==> src/rtl/mips32_mc_ctrl_if.sv <==
`default_nettype none
// ============================================================================
// Module   : mips32_mc_ctrl_if
// Brief    : Control-to-datapath bundle for the MIPS32 multi-cycle controller.
// Revision : 1.0
// ============================================================================
interface mips32_mc_ctrl_if #(
    parameter int CNT_W = 32
);
    logic [5:0]       opcode;
    logic             zero;
    logic             memReady;
    logic             pcWrite;
    logic             pcWriteCond;
    logic             iorD;
    logic             memRead;
    logic             memWrite;
    logic             irWrite;
    logic             memToReg;
    logic             regDst;
    logic             regWrite;
    logic             aluSrcA;
    logic [1:0]       aluSrcB;
    logic [1:0]       aluOp;
    logic [1:0]       pcSource;
    logic             illegalOp;
    logic             instrDone;
    logic [3:0]       state;
    logic [CNT_W-1:0] instrCount;

    modport master (
        input  opcode, zero, memReady,
        output pcWrite, pcWriteCond, iorD, memRead, memWrite, irWrite,
               memToReg, regDst, regWrite, aluSrcA, aluSrcB, aluOp,
               pcSource, illegalOp, instrDone, state, instrCount
    );

    modport slave (
        output opcode, zero, memReady,
        input  pcWrite, pcWriteCond, iorD, memRead, memWrite, irWrite,
               memToReg, regDst, regWrite, aluSrcA, aluSrcB, aluOp,
               pcSource, illegalOp, instrDone, state, instrCount
    );
endinterface
`default_nettype wire

==> src/rtl/mips32_mc_ctrl.sv <==
`default_nettype none
// ============================================================================
// Module   : mips32_mc_ctrl
// Brief    : Multi-cycle MIPS32 control FSM with memory stall and retire count.
// Revision : 1.0
// ============================================================================
module mips32_mc_ctrl #(
    parameter int CNT_W  = 32,
    parameter bit EXC_EN = 1'b1
) (
    input wire logic         clk,
    input wire logic         rst,
    mips32_mc_ctrl_if.master bus
);
    typedef enum logic [3:0] {
        S_FETCH  = 4'd0,
        S_DECODE = 4'd1,
        S_MEMADR = 4'd2,
        S_MEMRD  = 4'd3,
        S_MEMWB  = 4'd4,
        S_MEMWR  = 4'd5,
        S_EXEC   = 4'd6,
        S_RWB    = 4'd7,
        S_BRANCH = 4'd8,
        S_JUMP   = 4'd9,
        S_ADDIEX = 4'd10,
        S_ADDIWB = 4'd11,
        S_EXC    = 4'd12
    } state_t;

    localparam logic [5:0] c_OP_RTYPE = 6'h00;
    localparam logic [5:0] c_OP_LW    = 6'h23;
    localparam logic [5:0] c_OP_SW    = 6'h2B;
    localparam logic [5:0] c_OP_BEQ   = 6'h04;
    localparam logic [5:0] c_OP_J     = 6'h02;
    localparam logic [5:0] c_OP_ADDI  = 6'h08;

    state_t           r_state;
    logic [CNT_W-1:0] r_count;
    logic             w_legal;
    logic             w_done;
    logic             w_unused_zero;

    // The branch decision is made in the datapath (pcWriteCond AND zero).
    assign w_unused_zero = bus.zero;

    always_comb begin
        w_legal = 1'b0;
        case (bus.opcode)
            c_OP_RTYPE, c_OP_LW, c_OP_SW, c_OP_BEQ, c_OP_J, c_OP_ADDI: w_legal = 1'b1;
            default: w_legal = 1'b0;
        endcase
    end

    always_ff @(posedge clk) begin
        if (rst) begin
            r_state <= S_FETCH;
            r_count <= '0;
        end else begin
            if (w_done) begin
                r_count <= r_count + 1'b1;
            end
            case (r_state)
                S_FETCH:  if (bus.memReady) r_state <= S_DECODE;
                S_DECODE: begin
                    case (bus.opcode)
                        c_OP_RTYPE:      r_state <= S_EXEC;
                        c_OP_LW, c_OP_SW: r_state <= S_MEMADR;
                        c_OP_BEQ:        r_state <= S_BRANCH;
                        c_OP_J:          r_state <= S_JUMP;
                        c_OP_ADDI:       r_state <= S_ADDIEX;
                        default:         r_state <= EXC_EN ? S_EXC : S_FETCH;
                    endcase
                end
                S_MEMADR: r_state <= (bus.opcode == c_OP_SW) ? S_MEMWR : S_MEMRD;
                S_MEMRD:  if (bus.memReady) r_state <= S_MEMWB;
                S_MEMWR:  if (bus.memReady) r_state <= S_FETCH;
                S_EXEC:   r_state <= S_RWB;
                S_ADDIEX: r_state <= S_ADDIWB;
                default:  r_state <= S_FETCH;
            endcase
        end
    end

    // Retirement: final state of each instruction, or an illegal opcode
    // silently dropped in DECODE when exceptions are disabled.
    always_comb begin
        w_done = 1'b0;
        if (!rst) begin
            case (r_state)
                S_MEMWB, S_RWB, S_BRANCH, S_JUMP, S_ADDIWB, S_EXC: w_done = 1'b1;
                S_MEMWR:  w_done = bus.memReady;
                S_DECODE: w_done = !EXC_EN && !w_legal;
                default:  w_done = 1'b0;
            endcase
        end
    end

    always_comb begin
        bus.pcWrite     = 1'b0;
        bus.pcWriteCond = 1'b0;
        bus.iorD        = 1'b0;
        bus.memRead     = 1'b0;
        bus.memWrite    = 1'b0;
        bus.irWrite     = 1'b0;
        bus.memToReg    = 1'b0;
        bus.regDst      = 1'b0;
        bus.regWrite    = 1'b0;
        bus.aluSrcA     = 1'b0;
        bus.aluSrcB     = 2'b00;
        bus.aluOp       = 2'b00;
        bus.pcSource    = 2'b00;
        bus.illegalOp   = 1'b0;
        if (!rst) begin
            case (r_state)
                S_FETCH: begin
                    bus.memRead = 1'b1;
                    bus.aluSrcB = 2'b01;
                    bus.irWrite = bus.memReady;
                    bus.pcWrite = bus.memReady;
                end
                S_DECODE: bus.aluSrcB = 2'b11;
                S_MEMADR, S_ADDIEX: begin
                    bus.aluSrcA = 1'b1;
                    bus.aluSrcB = 2'b10;
                end
                S_MEMRD: begin
                    bus.iorD    = 1'b1;
                    bus.memRead = 1'b1;
                end
                S_MEMWB: begin
                    bus.memToReg = 1'b1;
                    bus.regWrite = 1'b1;
                end
                S_MEMWR: begin
                    bus.iorD     = 1'b1;
                    bus.memWrite = 1'b1;
                end
                S_EXEC: begin
                    bus.aluSrcA = 1'b1;
                    bus.aluOp   = 2'b10;
                end
                S_RWB: begin
                    bus.regDst   = 1'b1;
                    bus.regWrite = 1'b1;
                end
                S_BRANCH: begin
                    bus.aluSrcA     = 1'b1;
                    bus.aluOp       = 2'b01;
                    bus.pcWriteCond = 1'b1;
                    bus.pcSource    = 2'b01;
                end
                S_JUMP: begin
                    bus.pcWrite  = 1'b1;
                    bus.pcSource = 2'b10;
                end
                S_ADDIWB: bus.regWrite = 1'b1;
                S_EXC: begin
                    bus.pcWrite   = 1'b1;
                    bus.pcSource  = 2'b11;
                    bus.illegalOp = 1'b1;
                end
                default: ;
            endcase
        end
    end

    assign bus.instrDone  = w_done;
    assign bus.state      = r_state;
    assign bus.instrCount = r_count;
endmodule
`default_nettype wire

==> src/flat_wrapper.sv <==
// flat-port wrapper written by rule: the top's interface ports become plain ports
module mips32_mc_ctrl_flat 
#(
    parameter int CNT_W  = 32,
    parameter bit EXC_EN = 1'b1
)
  (clk, rst, bus_opcode, bus_zero, bus_memReady, bus_pcWrite, bus_pcWriteCond, bus_iorD, bus_memRead, bus_memWrite, bus_irWrite, bus_memToReg, bus_regDst, bus_regWrite, bus_aluSrcA, bus_aluSrcB, bus_aluOp, bus_pcSource, bus_illegalOp, bus_instrDone, bus_state, bus_instrCount);
  mips32_mc_ctrl_if #(.CNT_W(CNT_W)) bus_i ();
  input wire logic clk;
  input wire logic rst;
  input wire logic [$bits(bus_i.opcode)-1:0] bus_opcode;
  input wire logic [$bits(bus_i.zero)-1:0] bus_zero;
  input wire logic [$bits(bus_i.memReady)-1:0] bus_memReady;
  output wire logic [$bits(bus_i.pcWrite)-1:0] bus_pcWrite;
  output wire logic [$bits(bus_i.pcWriteCond)-1:0] bus_pcWriteCond;
  output wire logic [$bits(bus_i.iorD)-1:0] bus_iorD;
  output wire logic [$bits(bus_i.memRead)-1:0] bus_memRead;
  output wire logic [$bits(bus_i.memWrite)-1:0] bus_memWrite;
  output wire logic [$bits(bus_i.irWrite)-1:0] bus_irWrite;
  output wire logic [$bits(bus_i.memToReg)-1:0] bus_memToReg;
  output wire logic [$bits(bus_i.regDst)-1:0] bus_regDst;
  output wire logic [$bits(bus_i.regWrite)-1:0] bus_regWrite;
  output wire logic [$bits(bus_i.aluSrcA)-1:0] bus_aluSrcA;
  output wire logic [$bits(bus_i.aluSrcB)-1:0] bus_aluSrcB;
  output wire logic [$bits(bus_i.aluOp)-1:0] bus_aluOp;
  output wire logic [$bits(bus_i.pcSource)-1:0] bus_pcSource;
  output wire logic [$bits(bus_i.illegalOp)-1:0] bus_illegalOp;
  output wire logic [$bits(bus_i.instrDone)-1:0] bus_instrDone;
  output wire logic [$bits(bus_i.state)-1:0] bus_state;
  output wire logic [$bits(bus_i.instrCount)-1:0] bus_instrCount;
  assign bus_i.opcode = bus_opcode;
  assign bus_i.zero = bus_zero;
  assign bus_i.memReady = bus_memReady;
  assign bus_pcWrite = bus_i.pcWrite;
  assign bus_pcWriteCond = bus_i.pcWriteCond;
  assign bus_iorD = bus_i.iorD;
  assign bus_memRead = bus_i.memRead;
  assign bus_memWrite = bus_i.memWrite;
  assign bus_irWrite = bus_i.irWrite;
  assign bus_memToReg = bus_i.memToReg;
  assign bus_regDst = bus_i.regDst;
  assign bus_regWrite = bus_i.regWrite;
  assign bus_aluSrcA = bus_i.aluSrcA;
  assign bus_aluSrcB = bus_i.aluSrcB;
  assign bus_aluOp = bus_i.aluOp;
  assign bus_pcSource = bus_i.pcSource;
  assign bus_illegalOp = bus_i.illegalOp;
  assign bus_instrDone = bus_i.instrDone;
  assign bus_state = bus_i.state;
  assign bus_instrCount = bus_i.instrCount;
  mips32_mc_ctrl #(.CNT_W(CNT_W), .EXC_EN(EXC_EN)) u_core (.clk(clk), .rst(rst), .bus(bus_i));
endmodule
==> config.mk <==
export PLATFORM = ihp-sg13g2
export DESIGN_NAME = mips32_mc_ctrl_flat
export DESIGN_NICKNAME = d
export VERILOG_FILES = /design/src/rtl/mips32_mc_ctrl_if.sv /design/src/rtl/mips32_mc_ctrl.sv /design/src/flat_wrapper.sv
export SDC_FILE = /design/constraint.sdc
export NUM_CORES = 1
export LEC_CHECK = 0
export BUFFER_PORTS_ARGS = -buffer_cell sg13g2_buf_2
export CAP_MARGIN = 20
export CORE_UTILIZATION = 55
export DETAILED_ROUTE_END_ITERATION = 10
export PLACE_DENSITY = 0.82
export SYNTH_ARGS = -nofsm -noshare
export SYNTH_HDL_FRONTEND = slang
export SYNTH_SLANG_ARGS = --single-unit
==> constraint.sdc <==
create_clock -name clk -period 1.4 [get_ports clk]
set_input_delay 0.35 -clock clk [delete_from_list [all_inputs] [get_ports clk]]
set_output_delay 0.35 -clock clk [all_outputs]
set_load 0.02 [all_outputs]
# After elaboration in Yosys (flattened, before gate mapping)
# Index checks and enable logic that the tools add are counted.
# totals
register_bits,36
in_bits,10
output_inout_bits,54
# op_classes
n_addsub,1
n_eq_ne,20
mux,36
n_reduce_logical,11
# op_table
cell,n
$add 32x1->32 const B,1
$pmux 4 s7,1
$mux 1,22
$eq 4x4->1 const B,5
$pmux 4 s5,1
$eq 4x3->1 const B,4
$eq 6x6->1 const B,2
$mux 4,3
$pmux 2 s3,2
$reduce_or 2->1,5
$eq 4x2->1 const B,2
$eq 6x2->1 const B,1
$eq 6x3->1 const B,1
$eq 6x4->1 const B,1
$logic_not 6->1,1
$mux 2,3
$ne 2x2->1 const B,3
$reduce_or 6->1,1
$eq 4x1->1 const B,1
$logic_not 4->1,1
$pmux 1 s2,2
$pmux 2 s2,1
$reduce_or 4->1,1
$mux 3,1
other kinds (2),2

# Depth between registers and ports, before layout
# Gate-level depths: netlist of the first run.
# logic_depth
depth_word,4
depth_mapped,8
mapped_depth_nobuf,5

# Worst setup path before layout of the first run
# Ideal clock, no wire load.
# synth_path
kind,reg2out
start,reg u_core.r_state[2] (netlist: u_core.bus.state[2])
end,out bus_pcWrite
arrival_time_ps,1042
t_required_ps,1050
slack_ps,8
path_stages_with_launch,7
path_buffers,2
path_cell_list,dfrbpq_1 > buf_4 > buf_1 > nor2b_1 > nand2_1 > nor3_1 > or2_1
# synth_via
elab_chain_cells,4
elab_cells_between_ends,6
classes_between,2 x eq/ne; 2 x mux; 2 x reduce/logical
# synth_rtl
element,line_no,rtl
from (decl),mips32_mc_ctrl.sv:38,state_t r_state;
from (signal assigned),mips32_mc_ctrl.sv:72,default: r_state <= EXC_EN ? S_EXC : S_FETCH;
from (signal assigned),mips32_mc_ctrl.sv:75,S_MEMADR: r_state <= (bus.opcode == c_OP_SW) ? S_MEMWR : S_MEMRD;
$eq 4x4->1,mips32_mc_ctrl.sv:115,case (r_state)
$reduce_or 2->1 (no source line),-,
$pmux 1 s2 (*),mips32_mc_ctrl.sv:115,
$mux 1 (*),mips32_mc_ctrl.sv:114,if (!rst) begin
to (decl),flat_wrapper.sv:14,output wire logic [$bits(bus_i.pcWrite)-1:0] bus_pcWrite;
# Every way passes the cells marked *; elsewhere a longest branch is shown, timed or not.

# Final worst setup path of the first run
# layout_path
start,reg u_core.r_state[1] (netlist: u_core.bus.state[1])
end,out bus_regWrite
# layout_via
elab_chain_cells,4
elab_cells_between_ends,6
classes_between,3 x eq/ne; 2 x mux; 1 x reduce/logical
# layout_rtl
element,line_no,rtl
$eq 4x3->1 or $eq 4x4->1 (tied branches),mips32_mc_ctrl.sv:115,
$reduce_or 3->1 (no source line) (*),-,
$mux 1 (*),mips32_mc_ctrl.sv:115,
$mux 1 (*),mips32_mc_ctrl.sv:114,
to (decl),flat_wrapper.sv:22,output wire logic [$bits(bus_i.regWrite)-1:0] bus_regWrite;
# Marked as above.

==> metrics.cfg, run 1 <==
[floorplanning]
row_count = 22
core_region_area_um2 = 7260
io_pins = 64
initial_core_util = 0.585
taps = 0
die_x_um = 123
dieArea_um2 = 15100
fp.dieH_um = 123

[logic_synthesis]
synth_top_area_cell = dfrbpq_1
ys_ff_latch = 36
syn_area_per_cell_um2 = 14.7
synth_area_leaders = dfrbpq_1, xnor2_1, nor2_1, o21ai_1, a21oi_1
netlist.area_leader.share = 0.415
yosysSeqAreaShare = 0.415
ys_warn_count = 1
synthCells = 289
syn-cell-area_um2 = 4250
yosysUniqueCellTypes = 30

[power]
leakage_nw = 141
powerDensity_nw_per_um2 = 398
vdd_drop_max_uv = 3090

[job]
drv_cap = 0

[timing]
setup_slack_ps = 42.1
layout_min_cycle_time_ps = 1360
slew_headroom = 0.899
hold_violations = 0
fanout_violations = 0
max_freq_mhz = 736
fin_worst_skew_ps = 7.71
worstMarginPinSlew_ps = 253
final.period_utilization = 0.970
setup_violations = 0
grt_setup_unrepaired = true
report.final.slew_viol_count = 0

[clock_tree]
cts_buffer_depth = 2
cts_buffers = 9
cts.sinks = 36
clk_latency_ps = 220
ctsHoldBuffers = 0
htreeDepth = 3
cts.clk_slew.worst_paths_ps = 50
cts_root_buf = buf_4
cts_tree = built

[worst_setup_path]
reg2reg_setup_slack_ps = 90
cpLargestDelayFamily = simple AND/OR/NAND/NOR gates
timing.rr.start = u_core.bus.state[2]$_SDFFE_PP0P_
reg2reg_depth = 9
cp_max_fo = 6
critPathRequiredTime_ps = 1050
end_kind = output pin
critPathSlowestCell = dfrbpq_2
rr_endpoint = u_core.bus.instrCount[15]$_SDFFE_PP0P_
crit_path_cell_trace = buf_1, nand2b_2, nand2_2, nor2_2, nand2_1, a21oi_1, buf_2
critical_path.max_stage_delay_ps = 220
worstSetupStartpointType = flop
critPathBufInv = 2
worstPathArrival_ps = 1010
critPathKind = flop to output pin

[grt]
grtUsageTotal = 0.0780
grt_pass1_vias = 2212
gr-total-overflow = 0
grt_max_degree = 9
antenna_found_initial = 0
grt_pass1_wl_um = 13600

[place]
dp_hpwl_um = 6790
dp_slack_ps = -14.8
gp_congestion = 0.508
placed_area_um2 = 5080
portBuffers = 62

[final_layout]
fin_nets = 430
fill_cells = 347
drive_gt1_frac = 0.244
fin_area_um2 = 5430
num_antenna_cells = 0
area_delta_synth_final_pct = 27.8

[detailed_routing]
vias = 2420
drc = 0
ant_nets = 0
drt_first_pass_iters = 4
wl_per_cell_um = 21.3
viasPerCell = 5.73
initialDrtViolationCount = 167
totalWireLength_um = 8970

[min_path]
hold_path_class = flop to flop
hold-path-endpoint = u_core.bus.instrCount[29]$_SDFFE_PP0P_
holdPathStages = 2
min_from = u_core.bus.instrCount[29]$_SDFFE_PP0P_

[run_status]
outcome = completed

==> per-stage QoR <==
step	hold slack, ps	power (mW)	util	instances	setup TNS [ps]
global placement	303	1.64	0.700	400	-22.5
CTS	333	2.15	0.730	415	0
global route	357	2.24	0.748	422	-83.9
floorplan	351	1.59	-	324	0
finish	329	2.16	0.748	422	0
detailed placement	319	1.64	0.700	400	-58.6
==> cells by family (layout without fill, tap and decap cells) <==
group / after synthesis / count (layout) / synth area share
flip-flops: 36 / 36 / 0.415
buffers and inverters: 34 / 132 / 0.0760
other: 1 / 36 / 0.00171
AO/OA/AOI/OAI: 45 / 45 / 0.102
XOR/XNOR: 22 / 22 / 0.0752
AND/OR/NAND/NOR: 151 / 151 / 0.330
==> repair_timing <==
action                                  in CTS  in global routing
endpoints found under the setup margin      11                 24
setup buffers                                2                  7
pin swaps                                    1                  5
gates resized for setup                     12                 17
==> where the power goes <==
group          total [mW]  internal, mW  switching (mW)
Combinational       0.256         0.101           0.155
Clock               0.493         0.244           0.248
Sequential           1.42          1.40          0.0103
==> Yosys cell counts <==
master    count
a21oi_1      18
nand2b_1      4
nor4_1       15
nand4_1       7
o21ai_1      21
buf_2         4
a221oi_1      4
buf_1         8
and4_1        4
xnor2_1      21
nand3_1      13
a22oi_1       1
dfrbpq_1     36
nand3b_1      2
a21o_1        1
nand2_1      19
buf_4         6
buf_8         3
and2_1        4
or2_1         5
nor4_2        1
xor2_1        1
nor2_1       40
and3_1        3
or3_1         8
nor3_1       15
inv_1        13
tiehi         1
nor2b_1       8
or4_1         3
==> layout make-up <==
class | instances | area [um2] | area share
timing repair buffer | 106 | 958 | 0.176
clock inverter | 4 | 21.8 | 0.00401
sequential | 36 | 1770 | 0.326
clock buffer | 9 | 131 | 0.0241
tie | 36 | 261 | 0.0481
inverter | 13 | 72.6 | 0.0134
multi-input combinational | 218 | 2220 | 0.408
==> cells in the final DEF (no fill, tap or decap), types with 16 or more instances in the layout <==
master and n:
buf_1 32, dfrbpq_1 32, tiehi 36, nand2_1 17
buf_2 69, nor2_1 33, inv_1 16, o21ai_1 21
xnor2_1 21, a21oi_1 18
==> per-layer routing <==
metal / global-route usage / wire length, um / vias to the layer above
Metal3: 0.107 / 3420 / 71
Metal2: 0.221 / 5170 / 1084
Metal1: - / - / 1265
Metal4: 0 / 372 / 0
Metal5: 0 / 0 / -
==> worst register-to-register path, stage by stage (launching register included) <==
cell and delay, ps:
dfrbpq_2 210, buf_2 90, nor2b_1 70, a221oi_1 60
buf_2 110, buf_1 90, buf_1 150, nor4_1 210
xnor2_1 140, nor2_1 50
==> worst max path at each step <==
stage	end	cells past startpoint	slack (ps)	start
floorplan	bus_pcWrite	6	8	u_core.bus.state[2]$_SDFFE_PP0P_
global placement	u_core.bus.instrCount[23]$_SDFFE_PP0P_	8	-6	bus_memReady
detailed placement	u_core.bus.instrCount[15]$_SDFFE_PP0P_	8	-10	bus_memReady
CTS	bus_iorD	6	20	u_core.bus.state[2]$_SDFFE_PP0P_
global route	bus_regWrite	7	-40	u_core.bus.state[1]$_SDFFE_PP0P_
finish	bus_regWrite	7	40	u_core.bus.state[1]$_SDFFE_PP0P_
==> registers in the layout, summed over array words and instances, names as in the netlist <==
name	count
u_core.bus.state	4
u_core.bus.instrCount	32
No activity file was read; power rests on OpenSTA's default activity.
==> run 2, diff against run 1 <==
--- a/config.mk
+++ b/config.mk
@@ -7,9 +7,11 @@
 export LEC_CHECK = 0
 export BUFFER_PORTS_ARGS = -buffer_cell sg13g2_buf_2
 export CAP_MARGIN = 20
-export CORE_UTILIZATION = 55
+export CELL_PAD_IN_SITES_DETAIL_PLACEMENT = 1
+export CELL_PAD_IN_SITES_GLOBAL_PLACEMENT = 1
+export CORE_UTILIZATION = 42
 export DETAILED_ROUTE_END_ITERATION = 10
-export PLACE_DENSITY = 0.82
+export PLACE_DENSITY_LB_ADDON = 0.1
 export SYNTH_ARGS = -nofsm -noshare
 export SYNTH_HDL_FRONTEND = slang
 export SYNTH_SLANG_ARGS = --single-unit
==> run 2 against run 1 <==
Clock skew decreased by 4.7 ps; largest cell class unchanged; highest routed layer unchanged; clock power hardly changed; die area grew 22%; global-route usage shrank 0.55 points; combinational power is essentially flat.
==> metrics.cfg, run 2 (synthesis results as in run 1) <==
[clock_tree]
cts.clk_slew.worst_paths_ps = 40  ; was 50 ps
cts_buffer_depth = 2  ; unchanged
cts_tree = built  ; unchanged
cts_buffers = 9  ; unchanged
cts_root_buf = buf_4  ; unchanged
htreeDepth = 3  ; unchanged
cts.sinks = 36  ; unchanged
clk_latency_ps = 220  ; about the same

[final_layout]
final_common_cell = buf_2  ; unchanged
fin_nets = 436  ; was 430
area_delta_synth_final_pct = 29.5  ; was 27.8%
multi_input_area_um2 = 2240  ; was 2220 um2
fill_cells = 727  ; was 347
layout_common_cells = buf_2, nor2_1, buf_1, tiehi, dfrbpq_1  ; was buf_2, tiehi, nor2_1, buf_1, dfrbpq_1
drive_gt1_frac = 0.250  ; was 0.244
num_antenna_cells = 0  ; unchanged
fin_util = 0.558  ; was 0.748
largest_register_ff_count = 32  ; unchanged
ff_latch_area_um2 = 1770  ; unchanged

[worst_setup_path]
critPathKind = flop to output pin  ; unchanged
crit_cells = 5  ; was 7
critical_path.max_stage_delay_ps = 230  ; was 220 ps
cpLargestDelayFamily = buffers and inverters  ; was simple AND/OR/NAND/NOR gates
critPathSlowestCell = dfrbpq_2  ; unchanged
end_kind = output pin  ; unchanged
reg2reg_depth = 8  ; was 9
critPathRequiredTime_ps = 1050  ; about the same
worstPathArrival_ps = 1010  ; about the same
crit_top_cell = buf_2
worstSetupStartpointType = flop  ; unchanged
crit_path_cell_trace = buf_1, a221oi_1, buf_2, nor2_1, buf_2  ; was buf_1, nand2b_2, nand2_2, nor2_2, nand2_1, a21oi_1, buf_2
cp_max_fo = 7  ; was 6
critPathBufInv = 3  ; was 2

[job]
drv_cap = 0  ; unchanged

[detailed_routing]
viasPerCell = 5.50  ; was 5.73
initialDrtViolationCount = 95  ; was 167
drt_first_pass_iters = 4  ; unchanged
wl_per_cell_um = 22.7  ; was 21.3 um
ant_nets = 0  ; unchanged
vias = 2353  ; was 2420
drc = 0  ; unchanged
totalWireLength_um = 9710  ; was 8970 um

[grt]
grt_use_metal3 = 0.105  ; was 0.107
antenna_found_initial = 0  ; unchanged
busiest_layer = Metal2  ; unchanged
grtUsagemetal2 = 0.195  ; was 0.221
grt_max_degree = 9  ; unchanged
grt_pass1_wl_um = 15300  ; was 13600 um
grt_use_metal4 = 0.000767  ; was 0
grt_pass1_vias = 2472  ; was 2212
gr-total-overflow = 0  ; unchanged
grtUsageTotal = 0.0726  ; was 0.0780

[timing]
final.period_utilization = 0.971  ; was 0.970
tns_ps = 0  ; unchanged
worstMarginPinSlew_ps = 232  ; was 253 ps
max_freq_mhz = 736  ; about the same
setup_violations = 0  ; unchanged
slew_headroom = 0.907  ; was 0.899
layout_min_cycle_time_ps = 1360  ; about the same
fanout_violations = 0  ; unchanged
hold_violations = 0  ; unchanged
report.final.slew_viol_count = 0  ; unchanged
grt_setup_unrepaired = true  ; unchanged
fin_worst_skew_ps = 2.97  ; was 7.71 ps

[power]
p_sw_frac = 0.192  ; was 0.191
clkPwrFrac = 0.226  ; was 0.228
sequentialPowerShare = 0.654  ; about the same
combPwrFrac = 0.120  ; was 0.118
leakage_nw = 251  ; was 141 nW
p_switching_mw = 0.416  ; was 0.414 mW
vdd_drop_max_uv = 4230  ; was 3090 uV
p_int_mw = 1.75  ; about the same
powerDensity_nw_per_um2 = 394  ; was 398 nW/um2

[floorplanning]
taps = 0  ; unchanged
die_x_um = 136  ; was 123 um
io_pins = 64  ; unchanged
row_count = 26  ; was 22
core_region_area_um2 = 9860  ; was 7260 um2
fp.dieH_um = 136  ; was 123 um
initial_core_util = 0.431  ; was 0.585
dieArea_um2 = 18400  ; was 15100 um2

[place]
dp_hpwl_um = 7420  ; was 6790 um
portBuffers = 62  ; unchanged
gp_congestion = 0.497  ; was 0.508

[run_status]
outcome = completed  ; unchanged

[min_path]
holdPathStages = 2  ; unchanged
hold_path_class = flop to flop  ; unchanged

## run 2: cell types whose count changed in the layout (fill, tap and decap cells not counted)
cell / change
nor2_2: -3
nand2_2: +1
buf_2: +2
nor2b_1: -1
nor2b_2: +1
nor4_1: -2
buf_1: +4
nand2b_1: -1
nor4_2: +2
nand2b_2: +1
nand2_1: -1
nor2_1: +3
## run 2: per-stage QoR
step | cell area [um2] | std cells | hold WS (ps) | worst slack (ps) | total power [mW]
after detailed placement | 5140 | 408 | 317 | -4.37 | 1.65
after global routing | 5500 | 428 | 327 | -35.9 | 2.26
after CTS | 5360 | 422 | 323 | 14.0 | 2.16
after global placement | 5140 | 408 | 306 | 25.4 | 1.65
after floorplan | 4500 | 324 | 351 | 7.70 | 1.59
final | 5500 | 428 | 326 | 40.5 | 2.17
## run 2: repair_timing
item                                    CTS  global route
gates resized for setup                  13            20
endpoints found under the setup margin   12            20
setup buffers                             1             6
pin swaps                                 0             4
hold buffers                              0             0
## run 2: final timing paths
kind,start,end,slack (ps)
max,u_core.bus.state[2]$_SDFFE_PP0P_,bus_instrDone,40
min,u_core.bus.instrCount[31]$_SDFFE_PP0P_,u_core.bus.instrCount[31]$_SDFFE_PP0P_,330
max reg2reg,u_core.bus.state[2]$_SDFFE_PP0P_,u_core.bus.instrCount[6]$_SDFFE_PP0P_,50
min reg2reg,u_core.bus.instrCount[31]$_SDFFE_PP0P_,u_core.bus.instrCount[31]$_SDFFE_PP0P_,330
## run 2: cell type report
class                           count  area share
Clock buffer                        9      0.0237
Clock inverter                      4     0.00396
Inverter                           13      0.0132
Multi-Input combinational cell    218       0.407
Sequential cell                    36       0.322
Tie cell                           36      0.0475
Timing Repair Buffer              112       0.183
## run 2: power groups by stage
stage / Combinational, mW / Clock (mW) / Sequential, mW
floorplan: 0.155 / 0 / 1.43
global placement: 0.216 / 0 / 1.43
detailed placement: 0.223 / 0 / 1.43
CTS: 0.238 / 0.509 / 1.42
global route: 0.286 / 0.556 / 1.42
finish: 0.259 / 0.490 / 1.42
## run 2: worst register-to-register path, delay by kind of cell, from the launching register on
kind            cells  stage delay (ps)
flops               1              240
buf+inv             3              350
simple gates        3              410
compound gates      1               90
xor+xnor            1              140
## run 2: routing by layer
layer	wire length, um	part of all wire
Metal5	0	0
Metal4	105	0.011
Metal3	3850	0.40
Metal2	5750	0.59
==> run 3, diff against run 2 <==
--- a/config.mk
+++ b/config.mk
@@ -9,9 +9,10 @@
 export CAP_MARGIN = 20
 export CELL_PAD_IN_SITES_DETAIL_PLACEMENT = 1
 export CELL_PAD_IN_SITES_GLOBAL_PLACEMENT = 1
-export CORE_UTILIZATION = 42
+export CORE_UTILIZATION = 45
 export DETAILED_ROUTE_END_ITERATION = 10
 export PLACE_DENSITY_LB_ADDON = 0.1
+export SLEW_MARGIN = 20
 export SYNTH_ARGS = -nofsm -noshare
 export SYNTH_HDL_FRONTEND = slang
 export SYNTH_SLANG_ARGS = --single-unit
==> constraint.sdc (replaced) <==
create_clock -name clk -period 1.65 [get_ports clk]
set_input_delay 0.4125 -clock clk [delete_from_list [all_inputs] [get_ports clk]]
set_output_delay 0.4125 -clock clk [all_outputs]
set_load 0.02 [all_outputs]
==> run 3 against run 2 <==
Power fell by 17%; register-to-register slack improved by 160 ps; highest routed layer unchanged; combinational power fell by 28%; hold slack got worse by 1.5 ps; critical endpoint is now bus_pcWrite; sequential power fell by 15%; sequential cell count did not move; setup slack improved by 57 ps; routed wire length fell by 4.0%; non-clock buffer count fell by 22; clock power fell by 14%; core utilization rose by 1.0 points.
==> metrics.cfg, run 3 (synthesis results as in run 1) <==
[final_layout]
drive_gt1_frac = 0.190  ; was 0.250
fin_util = 0.568  ; was 0.558
area_delta_synth_final_pct = 21.9  ; was 29.5%
num_antenna_cells = 0  ; unchanged
ff_latch_area_um2 = 1770  ; about the same
layout_common_cells = buf_2, nor2_1, tiehi, dfrbpq_1, buf_1  ; was buf_2, nor2_1, buf_1, tiehi, dfrbpq_1
fin_nets = 414  ; was 436
largest_register_ff_count = 32  ; unchanged
fill_cells = 672  ; was 727
multi_input_area_um2 = 2160  ; was 2240 um2
final_cells = 406  ; was 428
final_common_cell = buf_2  ; unchanged

[worst_setup_path]
reg2reg_depth = 6  ; was 8
end_kind = output pin  ; unchanged
rr_endpoint = u_core.bus.instrCount[13]$_SDFFE_PP0P_  ; was u_core.bus.instrCount[6]$_SDFFE_PP0P_
critPathRequiredTime_ps = 1240  ; was 1050 ps
critPathKind = flop to output pin  ; unchanged
reg2reg_setup_slack_ps = 210  ; was 50 ps
cp_max_fo = 7  ; unchanged
worstPathArrival_ps = 1140  ; was 1010 ps
timing.rr.start = u_core.bus.instrCount[0]$_SDFFE_PP0P_  ; was u_core.bus.state[2]$_SDFFE_PP0P_
worstSetupStartpointType = flop  ; unchanged

[floorplanning]
row_count = 25  ; was 26
dieArea_um2 = 17500  ; was 18400 um2
taps = 0  ; unchanged
io_pins = 64  ; unchanged
initial_core_util = 0.466  ; was 0.431
fp.dieH_um = 132  ; was 136 um
die_x_um = 132  ; was 136 um
core_region_area_um2 = 9120  ; was 9860 um2

[timing]
worstMarginPinSlew_ps = 290  ; was 232 ps
final.period_utilization = 0.941
slew_headroom = 0.884  ; was 0.907
setup_violations = 0  ; unchanged
fanout_violations = 0  ; unchanged
report.final.slew_viol_count = 0  ; unchanged
max_freq_mhz = 644
tns_ps = 0  ; unchanged
layout_min_cycle_time_ps = 1550
hold_violations = 0  ; unchanged
fin_worst_skew_ps = 5.52  ; was 2.97 ps
grt_setup_unrepaired = false  ; was true

[place]
gp_congestion = 0.493  ; was 0.497
portBuffers = 62  ; unchanged
post-place-cells = 393  ; was 408
dp_hpwl_um = 7370  ; was 7420 um

[power]
finalPower_mw = 1.80  ; was 2.17 mW
clkPwrFrac = 0.232  ; was 0.226
leakage_nw = 222  ; was 251 nW
p_int_mw = 1.46  ; was 1.75 mW
powerDensity_nw_per_um2 = 348  ; was 394 nW/um2
vdd_drop_max_uv = 4210  ; was 4230 uV
combPwrFrac = 0.103  ; was 0.120
sequentialPowerShare = 0.665  ; was 0.654
p_switching_mw = 0.343  ; was 0.416 mW
p_sw_frac = 0.190  ; was 0.192

[clock_tree]
ctsHoldBuffers = 0  ; unchanged
cts.sinks = 36  ; unchanged
cts_setup_buffers = 0  ; was 1
htreeDepth = 3  ; unchanged
clk_latency_ps = 220  ; about the same
cts.clk_slew.worst_paths_ps = 40  ; about the same
cts_buffer_depth = 2  ; unchanged
cts_root_buf = buf_4  ; unchanged
cts_buffers = 9  ; unchanged
cts_tree = built  ; unchanged

[detailed_routing]
viasPerCell = 5.51  ; was 5.50
metal3_length_um = 3610  ; was 3850 um
drt-metal2-wl_um = 5600  ; was 5750 um
ant_nets = 0  ; unchanged
totalWireLength_um = 9320  ; was 9710 um
drt_first_pass_iters = 4  ; unchanged
drc = 0  ; unchanged
wl_per_cell_um = 23.0  ; was 22.7 um
wl_metal4_um = 111  ; was 105 um
vias = 2236  ; was 2353
initialDrtViolationCount = 110  ; was 95

[min_path]
hold_path_class = flop to flop  ; unchanged
min_from = u_core.bus.instrCount[31]$_SDFFE_PP0P_  ; unchanged
holdPathStages = 2  ; unchanged
hold-path-endpoint = u_core.bus.instrCount[31]$_SDFFE_PP0P_  ; unchanged

[grt]
grt_max_degree = 9  ; unchanged
grtUsageTotal = 0.0748  ; was 0.0726
antenna_found_initial = 0  ; unchanged
grt_pass1_wl_um = 15000  ; was 15300 um
grt_pass1_vias = 2396  ; was 2472
gr-total-overflow = 0  ; unchanged

[run_status]
outcome = completed  ; unchanged

[job]
drv_cap = 0  ; unchanged

==> run 3: what timing repair did <==
item	CTS	global route
endpoints found under the setup margin	0	6
gates resized for setup	0	4
hold endpoints to repair	0	0
==> run 3: worst max-delay path by stage <==
stage                                     startpoint                                      to  slack (ps)  cells past startpoint
floorplan                                        rst                            bus_aluOp[0]         180                      4
global placement                        bus_memReady                             bus_pcWrite         100                      7
detailed placement                      bus_memReady  u_core.bus.instrCount[16]$_SDFFE_PP0P_          40                      8
CTS                 u_core.bus.state[2]$_SDFFE_PP0P_                           bus_illegalOp          50                      5
global route        u_core.bus.state[3]$_SDFFE_PP0P_                             bus_pcWrite           4                      6
finish              u_core.bus.state[3]$_SDFFE_PP0P_                             bus_pcWrite         100                      6
==> run 3: metrics by stage <==
step	instance area (um2)	hold slack (ps)	setup WS (ps)
2_1_floorplan	4500	351	181
3_3_place_gp	5020	303	104
3_5_place_dp	5020	317	44.2
4_1_cts	5170	330	47.5
5_1_grt	5180	356	3.66
6_report	5180	325	97.3
==> run 3: power groups by stage <==
stage / Sequential [mW] / Clock, mW / Combinational [mW]
after global placement: 1.21 / 0 / 0.178
after CTS: 1.20 / 0.434 / 0.185
after detailed placement: 1.21 / 0 / 0.184
final: 1.20 / 0.419 / 0.186
after global routing: 1.20 / 0.474 / 0.208
after floorplan: 1.21 / 0 / 0.131
==> run 3: cell type report <==
cell class	count	area share
Clock buffer	9	0.0252
Clock inverter	4	0.00420
Inverter	13	0.0137
Multi-Input combinational cell	218	0.416
Sequential cell	36	0.341
Tie cell	36	0.0505
Timing Repair Buffer	90	0.149
==> run 3: layer usage <==
| layer | up-vias | GRT usage | share of wire |
|---|---|---|---|
| Metal5 | - | 0 | 0 |
| Metal4 | 0 | 0.000270 | 0.012 |
| Metal3 | 24 | 0.104 | 0.39 |
| Metal2 | 983 | 0.209 | 0.60 |
| Metal1 | 1229 | - | - |
==> run 3: worst max-delay path, stage by stage, from the launching register on <==
cell	delay, ps
dfrbpq_1	200
buf_1	150
buf_2	140
nand2_1	120
nor2_1	110
or2_1	100
buf_2	90
